### src/rtl/arith_word_sequencer.sv
// arith_word_sequencer
// Runs one NBYTES-wide arithmetic operation through an external 8-bit
// combinational arithmetic unit, one byte per clock and LSB first. The carry
// (or borrow) is chained between bytes. The unit's output bytes are gathered
// into a full-width result with carry-out and signed-overflow flags.
//
// Handshake: start is a level request. It is sampled at a rising edge only
// while the block is not in RUN (IDLE or DONE). An accepted request latches
// a/b/op/cin. The block then raises busy for NBYTES cycles and pulses done
// for exactly one cycle. A start seen during RUN is dropped, not queued.
// result/cout/ovf change only at completion or reset.
module arith_word_sequencer #(
   parameter int NBYTES = 4
) (
   input  logic                clk,
   input  logic                rst,
   input  logic                start,
   input  logic [1:0]          op,
   input  logic                cin,
   input  logic [8*NBYTES-1:0] a,
   input  logic [8*NBYTES-1:0] b,
   output logic                busy,
   output logic                done,
   output logic [8*NBYTES-1:0] result,
   output logic                cout,
   output logic                ovf,
   output logic [7:0]          au_x,
   output logic [7:0]          au_y,
   output logic                au_cin,
   output logic                au_sel0,
   output logic                au_sel1,
   input  logic [7:0]          au_f,
   input  logic                au_cout
);

   localparam int W  = 8 * NBYTES;
   localparam int IW = (NBYTES > 1) ? $clog2(NBYTES) : 1;
   localparam logic [IW-1:0] LAST_IDX = IW'(NBYTES - 1);

   // op[1:0] encoding as seen by the unit (sel1, sel0)
   localparam logic [1:0] OP_INC = 2'b00;  // x + cin
   localparam logic [1:0] OP_ADD = 2'b01;  // x + y + cin
   localparam logic [1:0] OP_SUB = 2'b10;  // x - y - borrow
   localparam logic [1:0] OP_DEC = 2'b11;  // x - 1 + cin

   typedef enum logic [1:0] {
      S_IDLE = 2'b00,
      S_RUN  = 2'b01,
      S_DONE = 2'b10
   } state_t;

   state_t          state;
   state_t          state_nxt;

   // Latched request
   logic [W-1:0]    a_lat;
   logic [W-1:0]    b_lat;
   logic [1:0]      op_lat;
   logic            cin_lat;

   // Sequencing
   logic [IW-1:0]   idx;
   logic            carry;        // carry (or borrow for subtract) into byte idx
   logic [W-1:0]    shadow;       // bytes collected so far

   // Decoded control
   logic            accept;
   logic            last_byte;
   logic [W-1:0]    final_word;
   logic            eff_y_msb;
   logic            ovf_nxt;
   logic            carry_nxt;

   // State register
   always_ff @(posedge clk or posedge rst) begin
      if (rst) begin
         state <= S_IDLE;
      end else begin
         state <= state_nxt;
      end
   end

   // Next-state logic and status outputs
   always_comb begin
      state_nxt = state;
      busy      = 1'b0;
      done      = 1'b0;
      accept    = 1'b0;
      case (state)
         S_IDLE: begin
            if (start) begin
               accept    = 1'b1;
               state_nxt = S_RUN;
            end
         end
         S_RUN: begin
            busy = 1'b1;
            if (idx == LAST_IDX) begin
               state_nxt = S_DONE;
            end
         end
         S_DONE: begin
            // done lasts this one cycle whether or not a new start arrives
            done = 1'b1;
            if (start) begin
               accept    = 1'b1;
               state_nxt = S_RUN;
            end else begin
               state_nxt = S_IDLE;
            end
         end
         default: begin
            state_nxt = S_IDLE;
         end
      endcase
   end

   // Unit drive: the current byte while in RUN, all zero otherwise
   always_comb begin
      au_x    = 8'h00;
      au_y    = 8'h00;
      au_cin  = 1'b0;
      au_sel0 = 1'b0;
      au_sel1 = 1'b0;
      if (state == S_RUN) begin
         au_x    = a_lat[{idx, 3'b000} +: 8];
         au_y    = b_lat[{idx, 3'b000} +: 8];
         au_sel0 = op_lat[0];
         au_sel1 = op_lat[1];
         au_cin  = (idx == '0) ? cin_lat : carry;
      end
   end

   // Completion data: final word, carry for next byte, signed overflow
   always_comb begin
      last_byte  = (state == S_RUN) && (idx == LAST_IDX);
      final_word = shadow;
      final_word[{idx, 3'b000} +: 8] = au_f;

      // The unit inverts cin internally for subtract, so the chained value
      // for subtract is the borrow, i.e. the inverted carry-out.
      carry_nxt = (op_lat == OP_SUB) ? ~au_cout : au_cout;

      // Sign of the effective second addend seen by the unit
      case (op_lat)
         OP_INC:  eff_y_msb = 1'b0;
         OP_ADD:  eff_y_msb = b_lat[W-1];
         OP_SUB:  eff_y_msb = ~b_lat[W-1];
         OP_DEC:  eff_y_msb = 1'b1;
         default: eff_y_msb = 1'b0;
      endcase

      ovf_nxt = (a_lat[W-1] == eff_y_msb) && (final_word[W-1] != a_lat[W-1]);
   end

   // Request latch, byte sequencing and result registers
   always_ff @(posedge clk or posedge rst) begin
      if (rst) begin
         a_lat   <= '0;
         b_lat   <= '0;
         op_lat  <= 2'b00;
         cin_lat <= 1'b0;
         idx     <= '0;
         carry   <= 1'b0;
         shadow  <= '0;
         result  <= '0;
         cout    <= 1'b0;
         ovf     <= 1'b0;
      end else if (accept) begin
         a_lat   <= a;
         b_lat   <= b;
         op_lat  <= op;
         cin_lat <= cin;
         idx     <= '0;
         carry   <= 1'b0;
      end else if (state == S_RUN) begin
         shadow[{idx, 3'b000} +: 8] <= au_f;
         carry <= carry_nxt;
         if (last_byte) begin
            result <= final_word;
            cout   <= au_cout;
            ovf    <= ovf_nxt;
            idx    <= '0;
         end else begin
            idx <= idx + 1'b1;
         end
      end
   end

endmodule

### config.mk
export PLATFORM = asap7
export DESIGN_NAME = arith_word_sequencer
export DESIGN_NICKNAME = d
export VERILOG_FILES = /design/src/rtl/arith_word_sequencer.sv
export SDC_FILE = /design/constraint.sdc
export NUM_CORES = 1
export LEC_CHECK = 0
export BUFFER_PORTS_ARGS = -buffer_cell BUFx4_ASAP7_75t_R
export CAP_MARGIN = 20
export CELL_PAD_IN_SITES_DETAIL_PLACEMENT = 0
export CELL_PAD_IN_SITES_GLOBAL_PLACEMENT = 1
export CORE_MARGIN = 2
export CORE_UTILIZATION = 35
export CORNER = WC
export CTS_CLUSTER_DIAMETER = 30
export CTS_CLUSTER_SIZE = 30
export DETAILED_ROUTE_END_ITERATION = 8
export PLACE_DENSITY_LB_ADDON = 0.1
export SYNTH_ARGS = -nofsm -noshare
export SYNTH_HDL_FRONTEND = slang
export SYNTH_SLANG_ARGS = --single-unit
export TNS_END_PERCENT = 100
### constraint.sdc
# times in ps, capacitances in fF
create_clock -name clk -period 1825 [get_ports clk]
set_clock_uncertainty 15 [all_clocks]
set_input_delay 182.5 -clock clk [delete_from_list [all_inputs] [get_ports clk]]
set_output_delay 182.5 -clock clk [all_outputs]
set_load 5 [all_outputs]
# Word level (Yosys, flattened, before mapping)
# Index checks and enable logic that the tools add are counted.
# totals
register_bits	138
out_inout_bits	55
wordCells	62
# classes
reduce_logical	10
shift	4
bitwise	3
eq_ne	10
muxes	22
n_addsub	2
# op_table
cell	count
$shiftx 32x6->8	2
$bwmux 32	1
$shift 8x7->32 const A	1
$shiftx 8x7->32	1
$mux 8	2
$mux 1	12
$mux 2	5
$eq 2x2->1 const B	4
$neg 5->7	1
$logic_not 2->1	3
$pmux 2 s3	1
$eq 2x1->1 const B	2
$pmux 1 s4	1
$reduce_and 2->1	2
$not 1->1	3
$reduce_and 3->1	1
$add 2x1->2 const B	1
$logic_and 1x1->1	2
$ne 2x1->1 const B	1
$ne 2x2->1 const B	1
$reduce_bool 2->1	1
$reduce_or 2->1	1
$eq 1x1->1	1
$ne 1x1->1	1

# Depth between registers and ports, before layout
# Gate-level depths: netlist of the first run.
# depth
depth_word	5
depth_mapped	7

# Worst setup path after synthesis of the first run
# Ideal clock, no wire load.
# synth_path
path_kind	register to output
start	register state[0]
end	output au_x[0]
path_slack_ps	1267.8
t_arrival_ps	359.7
stages_incl_launch_ff	7
path_cell_list	DFFASRHQNx1 > INVx1 > NAND2x1 > INVx2 > BUFx3 > BUFx6f > OA21x2
# synth_via
elab_chain_len	2
# synth_lines
item	line_no	source
start: declaration	52	state_t state;
start signal: assignment	79	state <= state_nxt;
$eq 2x1->1	125	if (state == S_RUN) begin
$mux 8	125	
end: declaration	27	output logic [7:0] au_x,
# Every way passes these cells.

# Worst setup path in the final report of the first run
# layout_path
start	register idx[0]
end	output au_y[5]
# layout_via
elab_chain_len	2
# layout_lines
item	line_no	source
start: declaration	62	logic [IW-1:0] idx;
start signal: assignment	185	idx <= idx + 1'b1;
$shiftx 32x6->8	127	au_y = b_lat[{idx, 3'b000} +: 8];
$mux 8	125	
end: declaration	28	output logic [7:0] au_y,
# Every way passes these cells.

==> metrics.md, run 1 <==
| Metric | Value |
|---|---|
| Status | finished clean |
| First-pass GRT wire length | 3220 um |
| Final #Nets | 940 |
| Core Area | 256 um^2 |
| Max incr delay on CP | 182 ps |
| Share of layout cells above drive strength 1 | 0.405 |
| Remaining antenna violation count after routing | 0 |
| Average size of a mapped cell | 0.148 um^2 |
| Worst-path cell chain | INVx1, OA211x2, OA21x2, BUFx4 |
| Cell Area, Synth | 91.4 um^2 |
| Final Worst Setup Slack | 986 ps |
| Number of hold buffers added after CTS | 0 |
| Final Setup Violations | 0 |
| DR vias | 6157 |
| Hold Crit Class | reg -> reg |
| Largest area contributor in the netlist | DFFASRHQNx1 |
| Req. time, crit path | 1628 ps |
| TNS Setup | 0 ps |
| Final Hold Viols | 0 |
| Worst Path Buf+Inv | 2 |
| Wirelength, routed | 2100 um |
| Die area | 406 um^2 |
| Crit path capture type | output pin |
| Slew Limit Fails | 0 |
| Crit-path slowest cell | DFFASRHQNx1 |
| Placer Congestion | 0.536 |
| Post-CTS Resized | 0 |
| Fmax | 1190 MHz |
| First drt pass iteration count | 4 |
| Slew HR | 0.198 |
| Yosys top cell area share | 0.539 |
| Initial Util | 0.357 |
| RSZ-0062 raised after global routing | false |
| Vias in the first global route | 5788 |
| Synth cell types | 24 |
| CTS root buf | BUFx4 |
| Top cells by area, synth | DFFASRHQNx1 (54%), OA21x2 (14%), NAND2x1 (14%) |
| PD cells | 3550 nW/um^2 |
| Input/output buffers | 133 |
| CTS Buffer Depth | 2 |
| Clock Latency Late Sink | 122 ps |
| DRC viols | 0 |
| Placed Instances | 960 |
| Die Span Y | 20.2 um |
| Diode count | 0 |
| Final Non-Filler Cells | 992 |
| Final Cycle Share | 0.460 |
| Post-CTS setup buffer count | 0 |
| Total grt overflow | 0 |
| Synthesis-to-layout area growth | 27.3% |
| Family with the most delay on the worst path | buffers and inverters |
| Num CTS Buffers | 17 |
| Average vias per placed instance | 6.21 |
| DR WL/cell | 2.11 um |
| DP Wirelength | 1520 um |
| CTS sink cnt | 130 |
| CTS tree | built |
| Synth Instances | 616 |
| Width of the die | 20.2 um |
| Worst-path clk slew | 22 ps |
| Synth Register Bits | 130 |
| Warnings from Yosys | 1 |
| Worst-path maximum fanout | 23 |
| CP Data Arrival Time | 642 ps |
| Starting DRT DRC Count | 133 |
| Slew @ Worst Pin | 257 ps |
| Fill count | 1341 |
| Total power | 413 uW |
| CP startpoint kind | flop |
| Crit Path Class | reg -> out |
| Htree depth | 4 |
| Worst vdd ir | 1190 uV |
| Seq/Total Area, Yosys | 0.539 |
| Post-place setup slack | 1102 ps |
| Max-cap viol count | 0 |
| Lkg Pwr | 1090 nW |
| IO Count | 134 |
| Hold WS | 81.3 ps |
| Final min period | 839 ps |
| Tot GR Track Use | 0.0622 |
| # rows | 59 |
| Largest net degree at the start of global routing | 83 |
## worst register-to-register path, delay by kind of cell, from the launching register on
kind,cells,stage delay [ps]
buffers and inverters,1,142
AOI/OAI and AO/OA,1,39
DFF,1,182
and+or+nand+nor,2,211
## routing by layer
| layer | share of wire | up-vias | wire (um) | track usage |
|---|---|---|---|---|
| M5 | 0.061 | 0 | 128 | 0.0272 |
| M6 | 0 | 0 | 0 | 0 |
| M2 | 0.40 | 3434 | 835 | 0.138 |
| M4 | 0.10 | 90 | 210 | 0.0313 |
| M3 | 0.44 | 307 | 924 | 0.112 |
| M1 | - | 2326 | - | - |
| M7 | 0 | - | 0 | 0 |
## worst paths after layout
check	startpoint	to	slack [ps]	cells past startpoint
worst max-delay path	idx[0]	au_y[5]	986	4
worst min-delay path	shadow[0]	result[0]	81	2
worst max register to register	idx[0]	shadow[23]	1205	4
worst min register to register	shadow[0]	result[0]	81	2
max in group asynchronous	rst	b_lat[29]	1482	3
min in group asynchronous	rst	result[31]	91	2
## flip-flops by register name, summed over array words and instances, names as in the netlist
register,flops
shadow,24
cout,1
result,32
op_lat,2
state,2
cin_lat,1
b_lat,32
a_lat,32
idx,2
carry,1
ovf,1
## synthesized netlist by cell type, drive strengths merged
library cell  number
OR4                3
AND3              13
OAI21              1
DFFASRHQN        130
AND2              11
OA211             33
BUF               41
NOR2               2
INV               85
OR2                4
AO21              20
XNOR2              1
AOI211             1
NAND2            144
TIEHI              1
OA21             126
## stage by stage
stage / cell area (um^2) / utilization
2_1_floorplan: 97.0 / -
3_3_place_gp: 111 / 0.433
3_5_place_dp: 111 / 0.433
4_1_cts: 116 / 0.454
5_1_grt: 116 / 0.454
6_report: 116 / 0.454
## power by group
group,switching [mW],internal [mW],leakage (nW)
Combinational,0.0985,0.102,647
Clock,0.0293,0.0399,105
Sequential,0.0235,0.118,341
Total,0.151,0.260,1090
## logic make-up (layout without fill, tap and decap cells)
kind of cell | count (synthesis) | in the layout | synth area share
AND/OR/NAND/NOR | 177 | 177 | 0.171
flip-flops | 130 | 130 | 0.539
other | 1 | 130 | 0.000479
AO/OA/AOI/OAI | 181 | 181 | 0.206
XOR/XNOR | 1 | 1 | 0.00175
buffers and inverters | 126 | 255 | 0.0820
## cell usage in the layout, fill, tap and decap left out, drive strengths merged
master and instances:
NOR2 2, AND2 11, INV 95, OR4 3
AOI211 1, TIEHI 130, OR2 4, AO21 20
OAI21 1, DFFASRHQN 130, XNOR2 1, NAND2 144
BUF 159, OA211 33, AND3 13, OA21 126
CKINVDC 1
## cell type report
class                   count  area (um^2)  area share
multi-input cells         359         34.6       0.297
flip-flops and latches    130         49.3       0.424
repair buffers            138         14.1       0.121
inverters                  85         3.82      0.0328
well taps                 118         3.44      0.0296
clock buffers              21         4.16      0.0357
tie cells                 130         5.69      0.0489
clock inverters            11         1.33      0.0114
Note: power is estimated with default switching activity, not from simulation.
==> inputs of run 2 (changes only) <==
- ABC_AREA: not set -> 1
- clock period: 1825 -> 790 ps (I/O delays scaled with it)
==> metrics.md, run 2 <==
| Metric | Value |
|---|---|
| Fmax | 1350 MHz |
| Final Non-Filler Cells | 1117 (was 992) |
| CTS root buf | BUFx4 (unchanged) |
| Initial Util | 0.362 (was 0.357) |
| Tot GR Track Use | 0.0665 (was 0.0622) |
| Placed Instances | 1019 (was 960) |
| IO Count | 134 (unchanged) |
| Post-route cell area | 126 um^2 (was 116 um^2) |
| Width of the die | 20.6 um (was 20.2 um) |
| Clk pwr share | 0.165 (was 0.168) |
| Average vias per placed instance | 6.39 (was 6.21) |
| Gr busiest metal | M2 (unchanged) |
| Average size of a mapped cell | 0.144 um^2 (was 0.148 um^2) |
| Placed cell area | 116 um^2 (was 111 um^2) |
| Diode count | 0 (unchanged) |
| RSZ-0062 raised after global routing | false (unchanged) |
| Total power | 941 uW (was 413 uW) |
| Slew HR | 0.0614 (was 0.198) |
| FFs w/ async S/R, synth | 1.00 (unchanged) |
| Final #Nets | 1064 (was 940) |
| Worst-path clk slew | 21 ps (was 22 ps) |
| Commonest cells after routing, fill and taps aside | BUFx4 (134), DFFASRHQNx1 (131), TIEHIx1 (131) (was NAND2x1 (144), BUFx4 (134), DFFASRHQNx1 (130), TIEHIx1 (130), OA21x2 (126)) |
| Status | finished clean (unchanged) |
| Primary FF master, synth | DFFASRHQNx1 (unchanged) |
| Crit path capture type | output pin (unchanged) |
| Input/output buffers | 133 (unchanged) |
| Cell Area, Synth | 96.8 um^2 (was 91.4 um^2) |
| Final Setup Violations | 0 (unchanged) |
| CP Data Arrival Time | 645 ps (was 642 ps) |
| # rows | 60 (was 59) |
| Yosys top cell area share | 0.513 (was 0.539) |
| Die Span Y | 20.6 um (was 20.2 um) |
| Placer Congestion | 0.523 (was 0.536) |
| Vias in the first global route | 6751 (was 5788) |
| Die area | 426 um^2 (was 406 um^2) |
| Final Cycle Share | 0.935 |
| Wirelength, routed | 2360 um (was 2100 um) |
| DP Wirelength | 1650 um (was 1520 um) |
| GRT M2 Usage | 0.153 (was 0.138) |
| Synth cell types | 24 (unchanged) |
| Slew Limit Fails | 0 (unchanged) |
| Fin util | 0.472 (was 0.454) |
| DRC viols | 0 (unchanged) |
| Seq/Total Area, Yosys | 0.513 (was 0.539) |
| Remaining antenna violation count after routing | 0 (unchanged) |
| Max-cap viol count | 0 (unchanged) |
| CP Launch Point | idx[0] (unchanged) |
| Largest net degree at the start of global routing | 80 (was 83) |
| Lkg Pwr | 1220 nW (was 1090 nW) |
| Final Hold Viols | 0 (unchanged) |
| Post-CTS setup buffer count | 0 (unchanged) |
| Most common cell after layout, fill and taps aside | BUFx4 (was NAND2x1) |
| Commonest cells post-synth | DFFASRHQNx1 (131), INVx1 (108), AO21x1 (96) (was NAND2x1 (144), DFFASRHQNx1 (130), OA21x2 (126)) |
| Worst-path maximum fanout | 17 (was 23) |
| Top cells by area, synth | DFFASRHQNx1 (51%), AO21x1 (8.7%), AOI21x1 (8.1%) (was DFFASRHQNx1 (54%), OA21x2 (14%), NAND2x1 (14%)) |
| Final min period | 739 ps |
| DR vias | 7135 (was 6157) |
| Warnings from Yosys | 1 (unchanged) |
| Psw | 387 uW (was 151 uW) |
| Hold Crit Class | in -> reg (was reg -> reg) |
| TNS Setup | 0 ps (unchanged) |
| Post-place setup slack | 181 ps (was 1102 ps) |
| CP startpoint kind | flop (unchanged) |
| Synth Register Bits | 131 (was 130) |
| Hold WS | 4.48 ps (was 81.3 ps) |
| Slew @ Worst Pin | 300 ps (was 257 ps) |
| Switching share of power | 0.412 (was 0.367) |
| GRT M4 Usage | 0.0250 (was 0.0313) |
| Int Pwr | 553 uW (was 260 uW) |
| M3 Resource Use GR | 0.128 (was 0.112) |
| Htree depth | 4 (unchanged) |
| Synthesis-to-layout area growth | 30.5% (was 27.3%) |
| Final Worst Setup Slack | 51.3 ps (was 986 ps) |
| CTS Buffer Depth | 2 (unchanged) |
| Crit Path Class | reg -> out (unchanged) |
| Total grt overflow | 0 (unchanged) |
| Req. time, crit path | 696 ps (was 1628 ps) |
| Num CTS Buffers | 17 (unchanged) |
| CTS tree | built (unchanged) |
| First drt pass iteration count | 3 (was 4) |
| Largest area contributor in the netlist | DFFASRHQNx1 (unchanged) |
| Power share of the combinational group | 0.523 (was 0.488) |
| Clock Latency Late Sink | 122 ps (about the same) |
| HP Start | a[2] (was shadow[0]) |
| Starting DRT DRC Count | 174 (was 133) |
| Worst vdd ir | 3250 uV (was 1190 uV) |
| Core Area | 268 um^2 (was 256 um^2) |
| Synth Instances | 672 (was 616) |
| First-pass GRT wire length | 3670 um (was 3220 um) |
| Top-count cell post-synth | DFFASRHQNx1 (was NAND2x1) |
| Fill count | 1479 (was 1341) |
| Reg-to-Reg Start | state[0] (was idx[0]) |
| Flop pwr share | 0.312 (was 0.344) |
| DR WL/cell | 2.11 um (about the same) |
| Top flop regs | a_lat x32, b_lat x32, result x32 (unchanged) |
| Share of layout cells above drive strength 1 | 0.289 (was 0.405) |
| PD cells | 7450 nW/um^2 (was 3550 nW/um^2) |
| CTS sink cnt | 131 (was 130) |
## run 2: path summary, 6_finish.rpt
path                              endpoint  slack (ps)  depth (start not counted)
min in group asynchronous        a_lat[20]          15                          3
worst min-delay path              a_lat[2]           4                          3
worst min register to register         ovf          86                          2
max in group asynchronous       shadow[11]         526                          4
worst max-delay path               au_y[7]          51                          6
worst max register to register   a_lat[31]         215                          4
## run 2: cell type report
cell class / count / area, um^2 / share of cell area
flip-flops and latches: 131 / 49.7 / 0.393
multi-input cells: 381 / 37.9 / 0.300
repair buffers: 210 / 19.4 / 0.154
tie cells: 131 / 5.73 / 0.0454
inverters: 113 / 5.09 / 0.0403
clock buffers: 25 / 4.55 / 0.0360
well taps: 120 / 3.50 / 0.0277
clock inverters: 6 / 0.510 / 0.00404
## run 2: power by group through the flow
stage	sequential, mW	clock [mW]	combinational (mW)
detailed placement	0.297	0	0.493
finish	0.294	0.156	0.492
CTS	0.294	0.158	0.499
global placement	0.297	0	0.490
global route	0.297	0.163	0.520
floorplan	0.292	0	0.395
## run 2: repair_timing
action / in CTS / in global routing
resized for setup: 0 / 0
hold endpoints to repair: 71 / 10
hold buffers: 57 / 10
## run 2: critical path: stages (launching register included)
cell	delay, ps
DFFASRHQNx1	144
INVx1	64
NAND2x2	80
INVx2	95
AOI22x1	43
AOI21x1	21
BUFx4	61
## run 2: logic make-up after synthesis
kind of cell,count (synthesis),synth area share
buffers and inverters,159,0.0951
DFF,131,0.513
other,1,0.000452
and+or+nand+nor,169,0.157
AOI/OAI and AO/OA,212,0.235
## run 2: layer usage
layer	part of all wire	routed length [um]	up-vias
M6	0	0	0
M1	-	-	2683
M2	0.41	962	4017
M7	0	0	-
M4	0.082	194	89
M5	0.034	81	0
M3	0.48	1120	346
